### config.mk
export PLATFORM = asap7
export DESIGN_NAME = ram_arbiter_flat
export DESIGN_NICKNAME = d
export VERILOG_FILES = /design/src/rtl/ram_arbiter_pkg.sv /design/src/rtl/ram_arbiter_if.sv /design/src/rtl/ram_arbiter_rd_return_pipe.sv /design/src/rtl/ram_arbiter.sv /design/src/flat_wrapper.sv
export SDC_FILE = /design/constraint.sdc
export NUM_CORES = 1
export LEC_CHECK = 0
export BUFFER_PORTS_ARGS = -buffer_cell BUFx2_ASAP7_75t_R
export CAP_MARGIN = 20
export CORE_MARGIN = 2
export CORE_UTILIZATION = 29
export CORNER = WC
export DETAILED_ROUTE_END_ITERATION = 12
export HOLD_SLACK_MARGIN = 8.0
export MAX_ROUTING_LAYER = M5
export PLACE_DENSITY = 0.9
export SYNTH_ARGS = -nofsm -noshare
export SYNTH_HDL_FRONTEND = slang
export SYNTH_SLANG_ARGS = --single-unit
### constraint.sdc
# times in ps, capacitances in fF
create_clock -name CLK -period 346 [get_ports CLK]
set_clock_uncertainty 10 [all_clocks]
set_input_delay 34.6 -clock CLK [delete_from_list [all_inputs] [get_ports CLK]]
set_output_delay 34.6 -clock CLK [all_outputs]
set_load 1 [all_outputs]
### src/rtl/ram_arbiter_pkg.sv
// Shared types for the ram_arbiter slice: master ids, arbiter state and stats width.
package ram_arbiter_pkg;

   typedef enum logic {M0, M1} master_e;

   typedef enum logic [1:0] {IDLE, OWN_M0, OWN_M1} arb_state_e;

   localparam int unsigned STATS_W = 16;

endpackage

### src/rtl/ram_arbiter_if.sv
// Requester/ram bus of ram_arbiter; slave = arbiter view, master = requester/ram view.
// Stats counters exist only when RAM_ARBITER_STATS_EN is defined.
interface ram_arbiter_if
   import ram_arbiter_pkg::*;
#(
   parameter int unsigned WIDTH = 32
) ();

   logic             M0_REQ;
   logic             M0_WE;
   logic [WIDTH-1:0] M0_ADDR;
   logic [WIDTH-1:0] M0_WD;
   logic             M0_GNT;
   logic             M0_RVALID;
   logic [WIDTH-1:0] M0_RD;

   logic             M1_REQ;
   logic             M1_WE;
   logic [WIDTH-1:0] M1_ADDR;
   logic [WIDTH-1:0] M1_WD;
   logic             M1_GNT;
   logic             M1_RVALID;
   logic [WIDTH-1:0] M1_RD;

   logic [WIDTH-1:0] MEM_ADDR;
   logic             WRITE_MEM_EN;
   logic [WIDTH-1:0] WRITE_MEM_DATA;
   logic [WIDTH-1:0] READ_MEM_DATA;

   arb_state_e       LAST;

`ifdef RAM_ARBITER_STATS_EN
   logic [STATS_W-1:0] M0_GNT_CNT;
   logic [STATS_W-1:0] M1_GNT_CNT;
   logic [STATS_W-1:0] CONFLICT_CNT;
`endif

   modport slave (
      input  M0_REQ, M0_WE, M0_ADDR, M0_WD,
      output M0_GNT, M0_RVALID, M0_RD,
      input  M1_REQ, M1_WE, M1_ADDR, M1_WD,
      output M1_GNT, M1_RVALID, M1_RD,
      output MEM_ADDR, WRITE_MEM_EN, WRITE_MEM_DATA,
      input  READ_MEM_DATA,
      output LAST
`ifdef RAM_ARBITER_STATS_EN
      , output M0_GNT_CNT, M1_GNT_CNT, CONFLICT_CNT
`endif
   );

   modport master (
      output M0_REQ, M0_WE, M0_ADDR, M0_WD,
      input  M0_GNT, M0_RVALID, M0_RD,
      output M1_REQ, M1_WE, M1_ADDR, M1_WD,
      input  M1_GNT, M1_RVALID, M1_RD,
      input  MEM_ADDR, WRITE_MEM_EN, WRITE_MEM_DATA,
      output READ_MEM_DATA,
      input  LAST
`ifdef RAM_ARBITER_STATS_EN
      , input M0_GNT_CNT, M1_GNT_CNT, CONFLICT_CNT
`endif
   );

endinterface

### src/rtl/ram_arbiter_rd_return_pipe.sv
// Shift pipe of {valid, owner} tags that tracks ram reads until their data returns.
module rd_return_pipe
   import ram_arbiter_pkg::*;
#(
   parameter int unsigned RD_LATENCY = 1
) (
   input  logic    clk_i,
   input  logic    rst_ni,
   input  logic    push_valid_i,
   input  master_e push_owner_i,
   output logic    pop_valid_o,
   output master_e pop_owner_o
);

   logic [RD_LATENCY-1:0] valid_q;
   master_e               owner_q [RD_LATENCY];

   always_ff @(posedge clk_i or negedge rst_ni) begin
      if (!rst_ni) begin
         valid_q <= '0;
         for (int unsigned i = 0; i < RD_LATENCY; i++) owner_q[i] <= M0;
      end else begin
         valid_q[0] <= push_valid_i;
         owner_q[0] <= push_owner_i;
         for (int unsigned i = 1; i < RD_LATENCY; i++) begin
            valid_q[i] <= valid_q[i-1];
            owner_q[i] <= owner_q[i-1];
         end
      end
   end

   assign pop_valid_o = valid_q[RD_LATENCY-1];
   assign pop_owner_o = owner_q[RD_LATENCY-1];

endmodule

### src/rtl/ram_arbiter.sv
// Two-master arbiter for the single-port data ram: M0 favoured, M1 forced after MAX_WAIT denials.
// Optional grant/conflict counters under RAM_ARBITER_STATS_EN.
module ram_arbiter
   import ram_arbiter_pkg::*;
#(
   parameter int unsigned WIDTH      = 32,
   parameter int unsigned MAX_WAIT   = 4,
   parameter int unsigned RD_LATENCY = 1
) (
   input logic          CLK,
   input logic          RESET,
   ram_arbiter_if.slave bus
);

   localparam int unsigned WW = $clog2(MAX_WAIT + 1);

   logic [WW-1:0] wait_q, wait_d;
   arb_state_e    last_q, last_d;
   logic          gnt0, gnt1;
   logic          push_valid;
   master_e       push_owner;
   logic          pop_valid;
   master_e       pop_owner;

   // Grants are gated by RESET so requests are ignored while it is held low.
   always_comb begin
      gnt1 = RESET & bus.M1_REQ & (~bus.M0_REQ | (wait_q == WW'(MAX_WAIT)));
      gnt0 = RESET & bus.M0_REQ & ~gnt1;

      wait_d = '0;
      if (bus.M1_REQ && !gnt1)
         wait_d = (wait_q == WW'(MAX_WAIT)) ? wait_q : wait_q + WW'(1);

      last_d = gnt0 ? OWN_M0 : (gnt1 ? OWN_M1 : IDLE);

      push_valid = (gnt0 & ~bus.M0_WE) | (gnt1 & ~bus.M1_WE);
      push_owner = gnt1 ? M1 : M0;
   end

   always_ff @(posedge CLK or negedge RESET) begin
      if (!RESET) begin
         wait_q <= '0;
         last_q <= IDLE;
      end else begin
         wait_q <= wait_d;
         last_q <= last_d;
      end
   end

   always_comb begin
      bus.MEM_ADDR       = '0;
      bus.WRITE_MEM_DATA = '0;
      bus.WRITE_MEM_EN   = 1'b0;
      if (gnt1) begin
         bus.MEM_ADDR       = bus.M1_ADDR;
         bus.WRITE_MEM_DATA = bus.M1_WD;
         bus.WRITE_MEM_EN   = bus.M1_WE;
      end else if (gnt0) begin
         bus.MEM_ADDR       = bus.M0_ADDR;
         bus.WRITE_MEM_DATA = bus.M0_WD;
         bus.WRITE_MEM_EN   = bus.M0_WE;
      end
   end

   rd_return_pipe #(
      .RD_LATENCY (RD_LATENCY)
   ) u_rd_return_pipe (
      .clk_i        (CLK),
      .rst_ni       (RESET),
      .push_valid_i (push_valid),
      .push_owner_i (push_owner),
      .pop_valid_o  (pop_valid),
      .pop_owner_o  (pop_owner)
   );

   assign bus.M0_GNT    = gnt0;
   assign bus.M1_GNT    = gnt1;
   assign bus.M0_RVALID = pop_valid & (pop_owner == M0);
   assign bus.M1_RVALID = pop_valid & (pop_owner == M1);
   assign bus.M0_RD     = bus.READ_MEM_DATA;
   assign bus.M1_RD     = bus.READ_MEM_DATA;
   assign bus.LAST      = last_q;

`ifdef RAM_ARBITER_STATS_EN
   logic [STATS_W-1:0] m0_cnt_q, m1_cnt_q, conf_cnt_q;

   always_ff @(posedge CLK or negedge RESET) begin
      if (!RESET) begin
         m0_cnt_q   <= '0;
         m1_cnt_q   <= '0;
         conf_cnt_q <= '0;
      end else begin
         if (gnt0 && m0_cnt_q != '1) m0_cnt_q <= m0_cnt_q + STATS_W'(1);
         if (gnt1 && m1_cnt_q != '1) m1_cnt_q <= m1_cnt_q + STATS_W'(1);
         if (bus.M0_REQ && bus.M1_REQ && conf_cnt_q != '1)
            conf_cnt_q <= conf_cnt_q + STATS_W'(1);
      end
   end

   assign bus.M0_GNT_CNT   = m0_cnt_q;
   assign bus.M1_GNT_CNT   = m1_cnt_q;
   assign bus.CONFLICT_CNT = conf_cnt_q;
`endif

endmodule
### src/flat_wrapper.sv
// flat-port wrapper written by rule: the top's interface ports become plain ports
module ram_arbiter_flat import ram_arbiter_pkg::*;
#(
   parameter int unsigned WIDTH      = 32,
   parameter int unsigned MAX_WAIT   = 4,
   parameter int unsigned RD_LATENCY = 1
)
  (CLK, RESET, bus_M0_REQ, bus_M0_WE, bus_M0_ADDR, bus_M0_WD, bus_M0_GNT, bus_M0_RVALID, bus_M0_RD, bus_M1_REQ, bus_M1_WE, bus_M1_ADDR, bus_M1_WD, bus_M1_GNT, bus_M1_RVALID, bus_M1_RD, bus_MEM_ADDR, bus_WRITE_MEM_EN, bus_WRITE_MEM_DATA, bus_READ_MEM_DATA, bus_LAST);
  ram_arbiter_if #(.WIDTH(WIDTH)) bus_i ();
  input logic CLK;
  input logic RESET;
  input wire logic [$bits(bus_i.M0_REQ)-1:0] bus_M0_REQ;
  input wire logic [$bits(bus_i.M0_WE)-1:0] bus_M0_WE;
  input wire logic [$bits(bus_i.M0_ADDR)-1:0] bus_M0_ADDR;
  input wire logic [$bits(bus_i.M0_WD)-1:0] bus_M0_WD;
  output wire logic [$bits(bus_i.M0_GNT)-1:0] bus_M0_GNT;
  output wire logic [$bits(bus_i.M0_RVALID)-1:0] bus_M0_RVALID;
  output wire logic [$bits(bus_i.M0_RD)-1:0] bus_M0_RD;
  input wire logic [$bits(bus_i.M1_REQ)-1:0] bus_M1_REQ;
  input wire logic [$bits(bus_i.M1_WE)-1:0] bus_M1_WE;
  input wire logic [$bits(bus_i.M1_ADDR)-1:0] bus_M1_ADDR;
  input wire logic [$bits(bus_i.M1_WD)-1:0] bus_M1_WD;
  output wire logic [$bits(bus_i.M1_GNT)-1:0] bus_M1_GNT;
  output wire logic [$bits(bus_i.M1_RVALID)-1:0] bus_M1_RVALID;
  output wire logic [$bits(bus_i.M1_RD)-1:0] bus_M1_RD;
  output wire logic [$bits(bus_i.MEM_ADDR)-1:0] bus_MEM_ADDR;
  output wire logic [$bits(bus_i.WRITE_MEM_EN)-1:0] bus_WRITE_MEM_EN;
  output wire logic [$bits(bus_i.WRITE_MEM_DATA)-1:0] bus_WRITE_MEM_DATA;
  input wire logic [$bits(bus_i.READ_MEM_DATA)-1:0] bus_READ_MEM_DATA;
  output wire logic [$bits(bus_i.LAST)-1:0] bus_LAST;
  assign bus_i.M0_REQ = bus_M0_REQ;
  assign bus_i.M0_WE = bus_M0_WE;
  assign bus_i.M0_ADDR = bus_M0_ADDR;
  assign bus_i.M0_WD = bus_M0_WD;
  assign bus_M0_GNT = bus_i.M0_GNT;
  assign bus_M0_RVALID = bus_i.M0_RVALID;
  assign bus_M0_RD = bus_i.M0_RD;
  assign bus_i.M1_REQ = bus_M1_REQ;
  assign bus_i.M1_WE = bus_M1_WE;
  assign bus_i.M1_ADDR = bus_M1_ADDR;
  assign bus_i.M1_WD = bus_M1_WD;
  assign bus_M1_GNT = bus_i.M1_GNT;
  assign bus_M1_RVALID = bus_i.M1_RVALID;
  assign bus_M1_RD = bus_i.M1_RD;
  assign bus_MEM_ADDR = bus_i.MEM_ADDR;
  assign bus_WRITE_MEM_EN = bus_i.WRITE_MEM_EN;
  assign bus_WRITE_MEM_DATA = bus_i.WRITE_MEM_DATA;
  assign bus_i.READ_MEM_DATA = bus_READ_MEM_DATA;
  assign bus_LAST = bus_i.LAST;
  ram_arbiter #(.WIDTH(WIDTH), .MAX_WAIT(MAX_WAIT), .RD_LATENCY(RD_LATENCY)) u_core (.CLK(CLK), .RESET(RESET), .bus(bus_i));
endmodule
# == Word level (Yosys, flattened, before mapping) ==
# Index checks and enable logic that the tools add are counted.
# word_totals
regBits,7
wordCells,35
output_inout_bits,135
# op_classes
n_mux,11
add_sub_neg,1
eq_ne,2
bitwise_logic,15
n_reduce_logical,2
# op_table
operator,n
32-bit two-way mux,4
1-bit AND,8
3-bit two-way mux,2
1-bit inverter,5
2-bit two-way mux,2
3-bit by 1-bit adder with 3-bit output (second input constant),1
3-bit equality test (second input constant),1
1-bit two-way mux,3
2-bit != test (second input constant),1
1-bit bitwise OR,2
1-bit logical AND,1
1-bit logical NOT,1

# == Longest topological paths before layout ==
# depth
ltp_word,7
ltp_mapped,7
ltp_nobuf,3

# == Cells and area by module ==
# Synthesis repeated with hierarchy kept, for this count alone.
# unflattened
hier_cells,251
area_unflattened_um2,25.267
# by_module_without_submodules
module,instances,area_per_inst_um2,cells_each
ram_arbiter,1,24.319,246
rd_return_pipe,1,0.948,5

# == Worst setup path after synthesis ==
# Ideal clock, no wire load.
# synth_timing
kind,flip-flop to output port
from,register u_core.wait_q[0]
to,output bus_WRITE_MEM_DATA[20]
path_slack_ps,-27.9
arrival_time_ps,329.3
stages_incl_launch_ff,7
cell_sequence,DFFASRHQNx1 -> NAND2x1 -> OA31x2 -> BUFx12f -> BUFx12f -> AO32x1 -> BUFx3
# synth_via
elab_chain_len,7
# synth_lines
item,line_no,source
start: declaration,ram_arbiter.sv:17,"logic [WW-1:0] wait_q, wait_d;"
start signal: assignment,ram_arbiter.sv:45,wait_q <= wait_d;
3-bit equality test,ram_arbiter.sv:27,gnt1 = RESET & bus.M1_REQ & (~bus.M0_REQ | (wait_q == WW'(MAX_WAIT)));
1-bit bitwise OR,ram_arbiter.sv:27,
1-bit AND,ram_arbiter.sv:27,
1-bit inverter,ram_arbiter.sv:28,gnt0 = RESET & bus.M0_REQ & ~gnt1;
1-bit AND,ram_arbiter.sv:28,
named net bus_M0_GNT,flat_wrapper.sv:16,output wire logic [$bits(bus_i.M0_GNT)-1:0] bus_M0_GNT;
32-bit two-way mux,ram_arbiter.sv:58,end else if (gnt0) begin
32-bit two-way mux,ram_arbiter.sv:54,if (gnt1) begin
end: declaration,flat_wrapper.sv:28,output wire logic [$bits(bus_i.WRITE_MEM_DATA)-1:0] bus_WRITE_MEM_DATA;
# The timed path passes the listed nets, and every way through them passes these cells.

# == Final worst setup path ==
# layout_timing
from,register u_core.wait_q[0]
to,output bus_WRITE_MEM_DATA[19]
# layout_via
elab_chain_len,7
# layout_lines
item,line_no
3-bit equality test (*),ram_arbiter.sv:27
1-bit bitwise OR (*),ram_arbiter.sv:27
1-bit AND (*),ram_arbiter.sv:27
1-bit inverter,ram_arbiter.sv:28
1-bit AND,ram_arbiter.sv:28
32-bit two-way mux,ram_arbiter.sv:58
32-bit two-way mux (*),ram_arbiter.sv:54
# Mark *: on every way between the ends. The rest lies on a longest branch, timed or not.

==> impl_metrics.json <==
{
  "status": "finished with violations",
  "violations": "setup timing",
  "n_antenna_cell": 0,
  "cts-root-buf": "BUFx2",
  "fp.dieW_um": 13.2,
  "synth_cell_types": 18,
  "min_period_ps": 414,
  "yosys.area.top_type": "BUFx2",
  "drc": 0,
  "wl_per_cell_um": 2.74,
  "dpl_cell_area_um2": 30.6,
  "synthAdderAreaFrac_pct": 0,
  "cts_sinks": 6,
  "grt_pass1_vias": 2691,
  "wl_m2_um": 287,
  "route.m4.wl_um": 200,
  "ant_nets": 0,
  "powerDensity_nw_per_um2": 2860,
  "start_kind": "flop",
  "holdWs_ps": 8.46,
  "numCtsBuffers": 3,
  "clockBufferDepth": 2,
  "grt_usage_pct": 8.49,
  "fill_cells": 396,
  "worst_slew_margin_rel_pct": 79.2,
  "nNetsFinal": 493,
  "rsz0062_at_grt": "true",
  "synthArstFlopShare_pct": 100,
  "routed-via-count": 2744,
  "insertion_delay_ps": 53,
  "hold_path_startpoint": "bus_M1_REQ",
  "cp.arrival_ps": 369,
  "worst_setup_path_end_kind": "output port",
  "grt_pass1_wl_um": 1480,
  "ys_ff_latch": 6,
  "cts_tree": "built",
  "synth_comb_area_leader": "buffers and inverters",
  "ir_drop_mv": 0.650,
  "synth_compound_area_share_pct": 35.7,
  "fmax_ghz": 2.42,
  "design.core.area_um2": 81.8,
  "globalplace.congestion": 0.638,
  "io_pins": 301,
  "path_max_fanout": 37,
  "use_m3_pct": 10.7,
  "grt_overflow": 0,
  "clk_pin_slew_ps": 20,
  "drt-pass1-iter-count": 4,
  "period_share_pct": 120,
  "drive_gt1_share_pct": 71.1,
  "worstMarginPinSlew_ps": 66.6,
  "drv_cap": 0,
  "synth.top_cells.by_count": "BUFx2, AO32x1, BUFx3",
  "rr_startpoint": "u_core.wait_q[0]",
  "seq_area_frac_synth_pct": 9.18,
  "syn_inst": 248,
  "hold_viol_final": 0,
  "ys_top_cells_by_area": "BUFx2, AO32x1, BUFx3",
  "netlist_area_um2": 24.8,
  "slew_violations": 0,
  "use_m2_pct": 10.4,
  "p_leak_nw": 447,
  "fin_ws_ps": -67.6,
  "use_m4_pct": 5.81,
  "crit_start": "u_core.wait_q[0]",
  "fp.dieH_um": 13.2,
  "synthFlopType": "DFFASRHQNx1",
  "hold_class": "input pin to flop",
  "drt_iter0_drc": 80,
  "synth_xor_area_share_pct": 0.647,
  "place.port_buffers": 204,
  "yosys_warnings": 1,
  "routed_wirelength_um": 1070,
  "critPathKind": "flop to output port",
  "h-tree-depth": 1,
  "dieArea_um2": 175,
  "synthSimpleGateAreaFrac_pct": 2.47,
  "grt_max_degree": 38,
  "fin_area_um2": 32.8,
  "synth_most_common_cell": "BUFx2",
  "wl_m3_um": 406,
  "hpwl_um": 907,
  "crit_required_ps": 301,
  "rows": 33,
  "syn_to_final_growth_pct": 32.5,
  "vias_per_cell": 7.02,
  "synth_top_cell_area_share_pct": 34.4,
  "busiest_layer": "M3",
  "synth_area_per_cell_um2": 0.0999,
  "start_util_pct": 30.3,
  "setup_viol": 67
}
==> cell type report <==
type	count	area, um^2	share of cell area (%)
multi-input cells	80	9.68	29.5
flip-flops and latches	6	2.27	6.93
inverters	8	0.350	1.07
clock buffers	3	0.219	0.666
well taps	66	1.92	5.86
repair buffers	222	18.1	55.2
tie cells	6	0.262	0.799
==> repair_timing <==
action	in CTS	in global routing
endpoints found under the setup margin	67	67
gates resized for setup	50	23
hold endpoints to repair	7	0
setup buffers	2	1
hold buffers	3	0
pin swaps	1	2
==> where the power goes <==
group / switching, W / leakage (nW) / internal, W
registers: 0.000000754 / 12.2 / 0.0000119
clock network: 0.00000581 / 2.83 / 0.00000684
logic: 0.0000259 / 432 / 0.0000423
total: 0.0000324 / 447 / 0.0000611
==> critical path, cell delays in order, from the launching register on <==
cell and delay, ps:
DFFASRHQNx1 97, BUFx3 40, AO31x2 39, BUFx12f 36, AO32x1 57, BUFx2 33
==> metrics by stage <==
| stage | power (W) | utilization [%] | std cells | setup WS (ps) | TNS [ps] |
|---|---|---|---|---|---|
| 4_1_cts | 0.0000917 | 39.4 | 390 | -62.0 | -3611 |
| 2_1_floorplan | 0.0000649 | - | 253 | -27.6 | -1414 |
| 3_3_place_gp | 0.0000730 | 37.5 | 382 | -5.05 | -7.71 |
| 6_report | 0.0000939 | 40.1 | 391 | -67.6 | -3791 |
| 5_1_grt | 0.0000976 | 40.1 | 391 | -75.1 | -4432 |
| 3_5_place_dp | 0.0000740 | 37.5 | 382 | -7.71 | -119 |
==> cell families (layout without fill, tap and decap cells) <==
| family | Yosys count | in the layout |
|---|---|---|
| buffers and inverters | 161 | 233 |
| AO/OA/AOI/OAI | 72 | 72 |
| AND/OR/NAND/NOR | 7 | 7 |
| flip-flops | 6 | 6 |
| other | 1 | 6 |
| XOR/XNOR | 1 | 1 |
==> sequential cells by signal (all words and copies together), names as in the netlist <==
signal                               cells
u_core.bus.LAST                          2
u_core.u_rd_return_pipe.pop_valid_o      1
u_core.wait_q                            3
==> metal layers <==
metal | vias up | share of wire (%)
M2 | 1280 | 27
M5 | 0 | 16
M3 | 302 | 38
M1 | 942 | -
M4 | 220 | 19
M6 | 0 | 0
M7 | - | 0
==> final timing paths <==
path / slack, ps / depth (start not counted) / to
worst min-delay path: 8 / 3 / u_core.wait_q[1]
max in group asynchronous: 254 / 4 / u_core.wait_q[0]
worst min register to register: 131 / 2 / u_core.wait_q[0]
min in group asynchronous: 14 / 3 / u_core.wait_q[1]
worst max-delay path: -68 / 5 / bus_WRITE_MEM_DATA[19]
worst max register to register: 27 / 5 / u_core.wait_q[1]
==> cells in the final DEF (no fill, tap or decap) <==
cell type    netlist  layout
AND2x2             3       2
AND2x4             0       1
AO31x2             1       1
AO32x1            66      66
AOI211x1           1       1
AOI221x1           2       2
BUFx12f            4       4
BUFx2            117     152
BUFx3             30      66
BUFx6f             2       3
DFFASRHQNx1        6       6
INVx1              8       8
NAND2x1            1       1
NOR2x1             2       2
OA31x2             1       1
OAI21x1            1       1
OR3x1              1       1
TIEHIx1            1       6
XNOR2x2            1       1
No activity file was read; power rests on OpenSTA's default activity.
